File: src/rtl/regb_fifo_uart_tx_pkg.sv
// Shared constants for the regb_fifo UART drain stage: FSM encoding and parity modes.
package regb_fifo_uart_pkg;

  localparam logic [2:0] ST_IDLE  = 3'd0;
  localparam logic [2:0] ST_START = 3'd1;
  localparam logic [2:0] ST_DATA  = 3'd2;
  localparam logic [2:0] ST_PAR   = 3'd3;
  localparam logic [2:0] ST_STOP  = 3'd4;

  localparam int PARITY_NONE = 0;
  localparam int PARITY_EVEN = 1;
  localparam int PARITY_ODD  = 2;

endpackage

File: src/rtl/regb_fifo_uart_tx_if.sv
// Show-ahead FIFO read port; master is the FIFO, slave is the UART drain stage.
interface regb_fifo_uart_tx_if #(
  parameter int WIDTH = 8
);
  logic [WIDTH-1:0] fifo_rdata;
  logic             fifo_empty;
  logic             fifo_shift_out;

  modport master (output fifo_rdata, output fifo_empty, input fifo_shift_out);
  modport slave  (input fifo_rdata, input fifo_empty, output fifo_shift_out);
endinterface

File: src/rtl/regb_fifo_uart_tx_bit_timer.sv
// Per-bit cycle counter: counts 0..CLKS_PER_BIT-1 while a frame runs, flags the
// last and second-to-last cycle of every bit, and restarts on each frame start.
module uart_bit_timer #(
  parameter int CLKS_PER_BIT = 16
) (
  input  logic clk,
  input  logic res,
  input  logic i_run,
  input  logic i_restart,
  output logic o_bit_end,
  output logic o_pre_end
);

  localparam int CW = (CLKS_PER_BIT > 2) ? $clog2(CLKS_PER_BIT) : 1;
  localparam logic [CW-1:0] LAST = CW'(CLKS_PER_BIT - 1);
  localparam logic [CW-1:0] PRE  = CW'(CLKS_PER_BIT - 2);

  logic [CW-1:0] r_cnt;

  // NOTE: sequential state uses <= so every flop samples pre-edge values, independent of block order.
  always_ff @(posedge clk) begin
    if (res || i_restart || !i_run || (r_cnt == LAST)) begin
      r_cnt <= '0;
    end else begin
      r_cnt <= r_cnt + 1'b1;
    end
  end

  assign o_bit_end = i_run && (r_cnt == LAST);
  assign o_pre_end = i_run && (r_cnt == PRE);

endmodule

File: src/rtl/regb_fifo_uart_tx.sv
// Drains a show-ahead register FIFO onto an async serial line:
// start bit, WIDTH data bits LSB first, optional parity, 1 or 2 stop bits.
module regb_fifo_uart_tx
  import regb_fifo_uart_pkg::*;
#(
  parameter int WIDTH        = 8,
  parameter int CLKS_PER_BIT = 16,
  parameter int STOP_BITS    = 1,
  parameter int PARITY       = PARITY_NONE
) (
  input  logic                clk,
  input  logic                res,
  regb_fifo_uart_tx_if.slave  fifo,
  input  logic                enable,
  output logic                tx,
  output logic                busy,
  output logic                frame_done
);

  if (CLKS_PER_BIT < 2) begin : g_chk_cpb
    $error("regb_fifo_uart_tx: CLKS_PER_BIT must be >= 2");
  end
  if ((STOP_BITS < 1) || (STOP_BITS > 2)) begin : g_chk_stop
    $error("regb_fifo_uart_tx: STOP_BITS must be 1 or 2");
  end
  if ((PARITY < PARITY_NONE) || (PARITY > PARITY_ODD)) begin : g_chk_par
    $error("regb_fifo_uart_tx: PARITY must be 0, 1 or 2");
  end

  localparam int BW = (WIDTH > 1) ? $clog2(WIDTH) : 1;
  localparam logic [BW-1:0] LAST_BIT  = BW'(WIDTH - 1);
  localparam logic          LAST_STOP = 1'(STOP_BITS - 1);

  logic [2:0]       r_state;
  logic [WIDTH-1:0] r_shift;
  logic [BW-1:0]    r_bit_cnt;
  logic             r_stop_cnt;
  logic             r_par;
  logic             r_tx;
  logic             r_busy;
  logic             r_frame_done;

  logic w_bit_end;
  logic w_pre_end;
  logic w_last_stop;
  logic w_pop;

  uart_bit_timer #(
    .CLKS_PER_BIT (CLKS_PER_BIT)
  ) u_timer (
    .clk       (clk),
    .res       (res),
    .i_run     (r_state != ST_IDLE),
    .i_restart (w_pop),
    .o_bit_end (w_bit_end),
    .o_pre_end (w_pre_end)
  );

  assign w_last_stop = (r_state == ST_STOP) && (r_stop_cnt == LAST_STOP);

  // Pop from idle, or in the final stop cycle so the next frame follows with no gap.
  // Gated by res so a word is never taken from the FIFO and then dropped by reset.
  assign w_pop = !res && enable && !fifo.fifo_empty &&
                 ((r_state == ST_IDLE) || (w_last_stop && w_bit_end));

  assign fifo.fifo_shift_out = w_pop;

  always_ff @(posedge clk) begin
    // NOTE: the shift register is reset with the rest so a reset mid-frame leaves no stale word behind.
    if (res) begin
      r_state      <= ST_IDLE;
      r_shift      <= '0;
      r_bit_cnt    <= '0;
      r_stop_cnt   <= 1'b0;
      r_par        <= 1'b0;
      r_tx         <= 1'b1;
      r_busy       <= 1'b0;
      r_frame_done <= 1'b0;
    end else begin
      r_frame_done <= w_last_stop && w_pre_end;
      if (w_pop) begin
        r_state    <= ST_START;
        r_shift    <= fifo.fifo_rdata;
        r_par      <= (PARITY == PARITY_ODD) ? ~^fifo.fifo_rdata : ^fifo.fifo_rdata;
        r_bit_cnt  <= '0;
        r_stop_cnt <= 1'b0;
        r_tx       <= 1'b0;
        r_busy     <= 1'b1;
      end else if (w_bit_end) begin
        case (r_state)
          ST_START: begin
            r_state <= ST_DATA;
            r_tx    <= r_shift[0];
            r_shift <= r_shift >> 1;
          end
          ST_DATA: begin
            if (r_bit_cnt == LAST_BIT) begin
              if (PARITY != PARITY_NONE) begin
                r_state <= ST_PAR;
                r_tx    <= r_par;
              end else begin
                r_state <= ST_STOP;
                r_tx    <= 1'b1;
              end
            end else begin
              r_bit_cnt <= r_bit_cnt + 1'b1;
              r_tx      <= r_shift[0];
              r_shift   <= r_shift >> 1;
            end
          end
          ST_PAR: begin
            r_state <= ST_STOP;
            r_tx    <= 1'b1;
          end
          ST_STOP: begin
            if (r_stop_cnt == LAST_STOP) begin
              r_state <= ST_IDLE;
              r_busy  <= 1'b0;
            end else begin
              r_stop_cnt <= r_stop_cnt + 1'b1;
            end
          end
          default: begin
            r_state <= ST_IDLE;
            r_tx    <= 1'b1;
            r_busy  <= 1'b0;
          end
        endcase
      end
    end
  end

  assign tx         = r_tx;
  assign busy       = r_busy;
  assign frame_done = r_frame_done;

endmodule

File: src/flat_wrapper.sv
// flat-port wrapper written by rule: the top's interface ports become plain ports
module regb_fifo_uart_tx_flat import regb_fifo_uart_pkg::*;
#(
  parameter int WIDTH        = 8,
  parameter int CLKS_PER_BIT = 16,
  parameter int STOP_BITS    = 1,
  parameter int PARITY       = PARITY_NONE
)
  (clk, res, enable, tx, busy, frame_done, fifo_fifo_rdata, fifo_fifo_empty, fifo_fifo_shift_out);
  regb_fifo_uart_tx_if #(.WIDTH(WIDTH)) fifo_i ();
  input  logic clk;
  input  logic res;
  input  logic enable;
  output logic tx;
  output logic busy;
  output logic frame_done;
  input wire logic [$bits(fifo_i.fifo_rdata)-1:0] fifo_fifo_rdata;
  input wire logic [$bits(fifo_i.fifo_empty)-1:0] fifo_fifo_empty;
  output wire logic [$bits(fifo_i.fifo_shift_out)-1:0] fifo_fifo_shift_out;
  assign fifo_i.fifo_rdata = fifo_fifo_rdata;
  assign fifo_i.fifo_empty = fifo_fifo_empty;
  assign fifo_fifo_shift_out = fifo_i.fifo_shift_out;
  regb_fifo_uart_tx #(.WIDTH(WIDTH), .CLKS_PER_BIT(CLKS_PER_BIT), .STOP_BITS(STOP_BITS), .PARITY(PARITY)) u_core (.clk(clk), .res(res), .fifo(fifo_i), .enable(enable), .tx(tx), .busy(busy), .frame_done(frame_done));
endmodule
File: config.mk
export PLATFORM = asap7
export DESIGN_NAME = regb_fifo_uart_tx_flat
export DESIGN_NICKNAME = d
export VERILOG_FILES = /design/src/rtl/regb_fifo_uart_tx_pkg.sv /design/src/rtl/regb_fifo_uart_tx_if.sv /design/src/rtl/regb_fifo_uart_tx_bit_timer.sv /design/src/rtl/regb_fifo_uart_tx.sv /design/src/flat_wrapper.sv
export SDC_FILE = /design/constraint.sdc
export NUM_CORES = 1
export LEC_CHECK = 0
export ABC_AREA = 1
export BUFFER_PORTS_ARGS = -buffer_cell BUFx3_ASAP7_75t_R
export CAP_MARGIN = 20
export CORE_ASPECT_RATIO = 0.75
export CORE_MARGIN = 1.2
export CORE_UTILIZATION = 50
export CORNER = TC
export DETAILED_ROUTE_END_ITERATION = 6
export PLACE_DENSITY = 0.68
export RECOVER_POWER = 100
export SKIP_CTS_REPAIR_TIMING = 1
export SLEW_MARGIN = 20
export SYNTH_ARGS = -nofsm -noshare
export SYNTH_HDL_FRONTEND = slang
export SYNTH_SLANG_ARGS = --single-unit
export TNS_END_PERCENT = 5
File: constraint.sdc
# times in ps, capacitances in fF
create_clock -name clk -period 380 [get_ports clk]
set_input_delay 19 -clock clk [delete_from_list [all_inputs] [get_ports clk]]
set_output_delay 19 -clock clk [all_outputs]
set_load 0.5 [all_outputs]
==> summary.md, run 1 <==
## STA
* **number of hold-slack violations in the final timing report** 0
* **actual transition at the worst max-transition pin** 89.91 ps
* **Final setup violation count** 0
* **setup repair after global routing missed its margin** no
* **setup skew after layout** 5.335 ps
* **tightest slew margin relative to the limit** 71.90%
* **Period minus WS final** 340.0 ps
* **number of pins exceeding their max-slew limit in the final report** 0
* **period utilization** 89.47%
* **max frequency** 2941 MHz
* **Final TNS setup** 0 ps

## Placed design
* **buffers added on ports** 15
* **Post-DP Area** 21.68 um2
* **dpl hpwl** 240.6 um
* **placed cell count** 204
* **Final GP Congestion** 0.5435

## Setup path
* **type of element capturing the critical path** primary output
* **element type at the critical path start** flip-flop
* **highest fanout seen on the critical path** 9
* **register-to-register setup slack** 52 ps
* **start of the worst register-to-register path** u_core.r_state[1]
* **worst reg2reg endpoint** u_core.r_bit_cnt[1]
* **worst endpoint data arrival time** 321 ps
* **Worst Path Required** 361 ps
* **category of the most critical setup path** reg2out
* **depth of the most critical reg-to-reg path** 6

## Power and ir drop
* **power share of the combinational group** 17.7%
* **clock power share** 30.7%
* **P per Cell Area** 6004 nW/um2
* **peak supply drop** 0.002711 V
* **Sw Ratio** 28.31%
* **Switching Power** 37.77 uW
* **sequential group share of total power** 51.6%
* **static leakage** 0.01873 uW
* **Internal Power** 95.61 uW

## Global routing
* **gr ovfl total** 0
* **M4 capacity usage during global routing** 1.971%
* **GRT busiest layer** M2
* **pin count of the biggest net entering global routing** 13
* **number of global-route vias before repair** 1162
* **Total GRT Usage** 5.119%
* **M3 Usage GRT** 9.204%
* **M2 Usage GRT** 12.43%
* **first-pass GRT wire length** 507 um

## Synth
* **total of flip-flops plus latches after synthesis** 21
* **synthesized area divided by synthesized cell count** 0.1269 um2
* **portion of synthesized cell area occupied by the leading cell type** 30.72%
* **sequential fraction of the synthesis area** 30.72%
* **netlist area before placement** 19.93 um2
* **post-synth net total** 169
* **number of different library cells in the post-synthesis netlist** 26
* **biggest area contributors in the synthesized netlist** DFFHQNx1_ASAP7_75t_R, NOR2x1_ASAP7_75t_R, OAI21x1_ASAP7_75t_R, NAND3x1_ASAP7_75t_R, NAND2x1_ASAP7_75t_R
* **Yosys top cell by area** DFFHQNx1_ASAP7_75t_R
* **yosys synthesis warning count** 1
* **synthesized netlist cell count** 157

## Floorplanning
* **area of the die** 76.24 um2
* **Initial Util** 53.69%
* **placeable core area** 37.12 um2
* **standard-cell rows** 19
* **die boundary height** 7.868 um
* **IO Pins** 16
* **floorplan die width** 9.690 um

## Clock network
* **clock tree from TritonCTS** built
* **number of buffers added by the clock tree synthesis step** 3
* **later-pin clock latency in the skew report** 49 ps
* **H-tree depth** 1
* **clock sink count** 21
* **Clock Tree Root** BUFx2_ASAP7_75t_R
* **CTS clk-pin slew, worst paths** 41 ps
* **CTS Buffer Depth** 2

## Cells and area
* **Design Area, Final** 22.22 um2
* **number of fill cells in the layout** 213
* **final antenna diode count** 0
* **Register Area** 6.124 um2
* **Synth-to-Final Area Change** 11.48%
* **area used by multi-input combinational logic** 11.78 um2
* **non-filler instance count after layout** 212
* **highest-count cells in the layout ignoring fill and taps** INVx1_ASAP7_75t_R, NOR2x1_ASAP7_75t_R, DFFHQNx1_ASAP7_75t_R, OAI21x1_ASAP7_75t_R, NAND2x1_ASAP7_75t_R
* **number of nets at the end of the flow** 187
* **fraction of layout instances using a drive strength above 1** 23.56%

## Detailed routing
* **remaining antenna violation count** 0
* **post-detailed-routing wire length** 299 um
* **average wire length per cell after detail routing** 1.410 um
* **DRC viols** 0
* **total number of vias** 1217
* **number of design-rule violations left by the first detailed-router iteration** 14
* **DR vias/cell** 5.741
* **Initial DRT Pass Iterations** 3

## Status
* **status** finished, final reports clean

## Hold path
* **hold_sp** fifo_fifo_rdata[4]
* **Worst Hold End** u_core.r_shift[4]
* **path category of the worst min-delay check** in2reg
* **depth of the worst hold-timing path** 5

## Job
* **number of max-cap violations** 0

through the flow:
step / setup WS, ps / total power [uW] / hold slack, ps / util, %
2_1_floorplan: 119.0 / 90.57 / 28.18 / -
3_3_place_gp: 96.09 / 95.35 / 43.44 / 58.41
3_5_place_dp: 90.77 / 95.51 / 42.89 / 58.41
4_1_cts: 56.55 / 133.8 / -16.20 / 59.54
5_1_grt: 29.15 / 137.0 / 7.731 / 59.86
6_report: 40.02 / 133.4 / 6.324 / 59.86
cells by family (layout without fill, tap and decap cells):
group	Yosys count	in the layout	synth area share, %
AO/OA/AOI/OAI	30	30	18.29
buffers and inverters	32	49	9.583
flip-flops	21	21	30.72
AND/OR/NAND/NOR	74	74	41.40
power groups by stage:
stage | combinational, uW | clock, uW | sequential, uW
final | 23.6 | 40.9 | 68.8
after global routing | 25.1 | 43.0 | 68.9
after CTS | 23.7 | 41.3 | 68.9
after detailed placement | 23.6 | 0 | 71.9
after global placement | 23.4 | 0 | 71.9
after floorplan | 18.8 | 0 | 71.8
layer usage:
metal  wire length, um  vias to the layer above
M1                   -                      529
M7                   0                        -
M5                   9                        0
M2                 145                      645
M6                   0                        0
M3                 127                       34
M4                  16                        9
area by class of cell:
cell class	instances	area share, %
clock buffer	4	1.903
inverter	26	5.577
multi-input combinational	104	53.02
sequential	21	27.56
tap	38	4.987
timing repair buffer	19	6.955
how the worst max path moves through the flow:
stage                       startpoint             endpoint  slack [ps]  cells past startpoint
3_3_place_gp         u_core.r_state[1]  u_core.r_bit_cnt[1]          96                      6
2_1_floorplan        u_core.r_state[0]  u_core.r_bit_cnt[1]         119                      6
4_1_cts        u_core.u_timer.r_cnt[0]  fifo_fifo_shift_out          57                      6
5_1_grt              u_core.r_state[1]  fifo_fifo_shift_out          29                      5
3_5_place_dp         u_core.r_state[1]  u_core.r_bit_cnt[1]          91                      6
6_report             u_core.r_state[1]  fifo_fifo_shift_out          40                      5
worst max-delay path: stages (launching register included):
cell and delay [ps]:
DFFHQNx1_ASAP7_75t_R 85, NAND2x1_ASAP7_75t_R 50, NOR3x2_ASAP7_75t_R 52, NAND2x2_ASAP7_75t_R 46, INVx6_ASAP7_75t_R 14, BUFx2_ASAP7_75t_R 21
cell usage after synthesis:
library cell	instances
BUFx2_ASAP7_75t_R	2
INVx6_ASAP7_75t_R	1
AO21x1_ASAP7_75t_R	1
BUFx6f_ASAP7_75t_R	3
BUFx3_ASAP7_75t_R	1
OAI21x1_ASAP7_75t_R	18
NOR3x2_ASAP7_75t_R	1
AND2x2_ASAP7_75t_R	5
NAND3x1_ASAP7_75t_R	11
INVx3_ASAP7_75t_R	1
NOR2x1_ASAP7_75t_R	24
INVx1_ASAP7_75t_R	24
OR3x1_ASAP7_75t_R	1
AOI211x1_ASAP7_75t_R	3
NAND2x2_ASAP7_75t_R	6
NOR3x1_ASAP7_75t_R	3
DFFHQNx1_ASAP7_75t_R	21
AND3x1_ASAP7_75t_R	4
AND2x4_ASAP7_75t_R	1
OA211x2_ASAP7_75t_R	1
AND5x1_ASAP7_75t_R	1
AOI22x1_ASAP7_75t_R	1
NOR2x2_ASAP7_75t_R	2
NAND2x1_ASAP7_75t_R	15
AOI21x1_ASAP7_75t_R	4
OA21x2_ASAP7_75t_R	2
registers in the layout, summed over array words and instances, names as in the netlist:
signal,count
u_core.busy,1
u_core.tx,1
u_core.u_timer.r_cnt,4
u_core.frame_done,1
u_core.r_shift,8
u_core.r_bit_cnt,3
u_core.r_state,3
Power figures use the tool's default switching activity.
==> run 2: changes to the inputs <==
--- a/config.mk
+++ b/config.mk
@@ -6,6 +6,7 @@
 export NUM_CORES = 1
 export LEC_CHECK = 0
 export ABC_AREA = 1
+export ABC_CLOCK_PERIOD_IN_PS = 370
 export BUFFER_PORTS_ARGS = -buffer_cell BUFx3_ASAP7_75t_R
 export CAP_MARGIN = 20
 export CORE_ASPECT_RATIO = 0.75
==> constraint.sdc (replaced) <==
# times in ps, capacitances in fF
create_clock -name clk -period 370 [get_ports clk]
set_input_delay 18.5 -clock clk [delete_from_list [all_inputs] [get_ports clk]]
set_output_delay 18.5 -clock clk [all_outputs]
set_load 0.5 [all_outputs]
==> run 2 against run 1 <==
Net effect: via count hardly changed; sequential power is 3% higher; utilization shrank 0.20 points; largest cell class unchanged.
==> summary.md, run 2 (synthesis results as in run 1) <==
## Status
* **status** finished, final reports clean

## Setup path
* **type of element capturing the critical path** primary output
* **critical path cell sequence** NAND2x1, NOR3x2, NAND2x2, INVx6, BUFx2
* **category of the most critical setup path** reg2out
* **slowest stage cell, crit path** DFFHQNx1_ASAP7_75t_R
* **Worst Path Required** 352 ps
* **delay-heaviest family, CP** simple AND/OR/NAND/NOR gates
* **highest fanout seen on the critical path** 9
* **Slowest Stage Delay on Critical Path** 85 ps
* **Critical path buffers and inverters** 2
* **element type at the critical path start** flip-flop
* **worst endpoint data arrival time** 321 ps

## STA
* **Final TNS setup** 0 ps
* **period utilization** 91.71%
* **setup skew after layout** 5.090 ps
* **max frequency** 2947 MHz
* **number of hold-slack violations in the final timing report** 0
* **Period minus WS final** 339.3 ps
* **least setup slack across all paths after layout** 30.67 ps
* **number of pins exceeding their max-slew limit in the final report** 0
* **actual transition at the worst max-transition pin** 89.91 ps
* **Final setup violation count** 0
* **setup repair after global routing missed its margin** no
* **tightest slew margin relative to the limit** 71.90%

## Placed design
* **buffers added on ports** 15
* **dpl hpwl** 240.6 um
* **Final GP Congestion** 0.5435
* **Setup WS pre-CTS** 80.77 ps

## Cells and area
* **number of nets at the end of the flow** 186
* **largest registers** u_core.r_shift: 8 flops, u_core.u_timer.r_cnt: 4 flops
* **flip-flop count of the largest register, all copies and words added** 8
* **final antenna diode count** 0
* **highest-count cells in the layout ignoring fill and taps** INVx1_ASAP7_75t_R, NOR2x1_ASAP7_75t_R, DFFHQNx1_ASAP7_75t_R, OAI21x1_ASAP7_75t_R, NAND2x1_ASAP7_75t_R
* **Synth-to-Final Area Change** 11.12%
* **fraction of layout instances using a drive strength above 1** 23.12%
* **largest register by flop count** u_core.r_shift

## Detailed routing
* **average wire length per cell after detail routing** 1.412 um
* **total number of vias** 1216
* **number of design-rule violations left by the first detailed-router iteration** 12
* **DR vias/cell** 5.763
* **Initial DRT Pass Iterations** 3
* **DRC viols** 0
* **remaining antenna violation count** 0
* **post-detailed-routing wire length** 298 um

## Global routing
* **first-pass GRT wire length** 507 um
* **pin count of the biggest net entering global routing** 13
* **number of global-route vias before repair** 1162
* **gr ovfl total** 0
* **Total GRT Usage** 5.119%

## Hold path
* **path category of the worst min-delay check** in2reg

## Clock network
* **Clock Tree Root** BUFx2_ASAP7_75t_R
* **H-tree depth** 1
* **CTS Buffer Depth** 2
* **CTS clk-pin slew, worst paths** 41 ps
* **number of buffers added by the clock tree synthesis step** 3
* **later-pin clock latency in the skew report** 49 ps
* **clock tree from TritonCTS** built
* **clock sink count** 21

## Floorplanning
* **floorplan die width** 9.690 um
* **Initial Util** 53.69%
* **IO Pins** 16
* **placeable core area** 37.12 um2
* **area of the die** 76.24 um2
* **die boundary height** 7.868 um
* **standard-cell rows** 19

## Power and ir drop
* **static leakage** 0.01860 uW
* **P per Cell Area** 6186 nW/um2
* **peak supply drop** 0.002787 V

## Job
* **number of max-cap violations** 0

==> run 2: final timing paths <==
kind	startpoint	cells past startpoint	endpoint	slack, ps
setup / recovery	u_core.r_state[1]	5	fifo_fifo_shift_out	31
setup reg to reg	u_core.r_state[1]	6	u_core.r_bit_cnt[1]	42
hold reg to reg	u_core.tx	3	u_core.tx	66
hold / removal	fifo_fifo_rdata[7]	4	u_core.r_shift[7]	3
==> run 2: routing by layer <==
| layer | vias up | routed length [um] | part of all wire, % | global-route usage [%] |
|---|---|---|---|---|
| M1 | 527 | - | - | - |
| M2 | 650 | 148 | 50 | 12.43 |
| M3 | 30 | 126 | 42 | 9.204 |
| M4 | 9 | 13 | 4.4 | 1.971 |
| M5 | 0 | 9 | 3.0 | 1.333 |
| M6 | 0 | 0 | 0 | 0 |
| M7 | - | 0 | 0 | 0 |
==> run 2: worst reg2reg max path: cells and delay by family (launching register included) <==
family          cells  stage delay (ps)
compound gates      1               23
simple gates        5              209
flops               1               85
==> run 2: report_power, final <==
group | switching [uW] | internal (uW) | total [uW]
clock | 22.5 | 19.7 | 42.2
combinational | 15.3 | 8.84 | 24.1
sequential | 1.11 | 69.6 | 70.7
==> run 2: layout make-up <==
type	instances	area, um2
multi-input cells	104	11.78
clock buffers	4	0.4228
fillers	213	14.97
inverters	26	1.239
well taps	38	1.108
repair buffers	18	1.473
flip-flops and latches	21	6.124
==> run 2: stage by stage <==
stage	instance area, um2	total power [uW]	cells	utilization [%]	hold slack (ps)
floorplan	19.93	93.02	157	-	27.68
global placement	21.68	97.93	204	58.41	42.94
detailed placement	21.68	98.09	204	58.41	42.39
CTS	22.10	137.4	208	59.54	-16.70
global route	22.15	140.6	211	59.66	2.040
finish	22.15	137.0	211	59.66	3.359
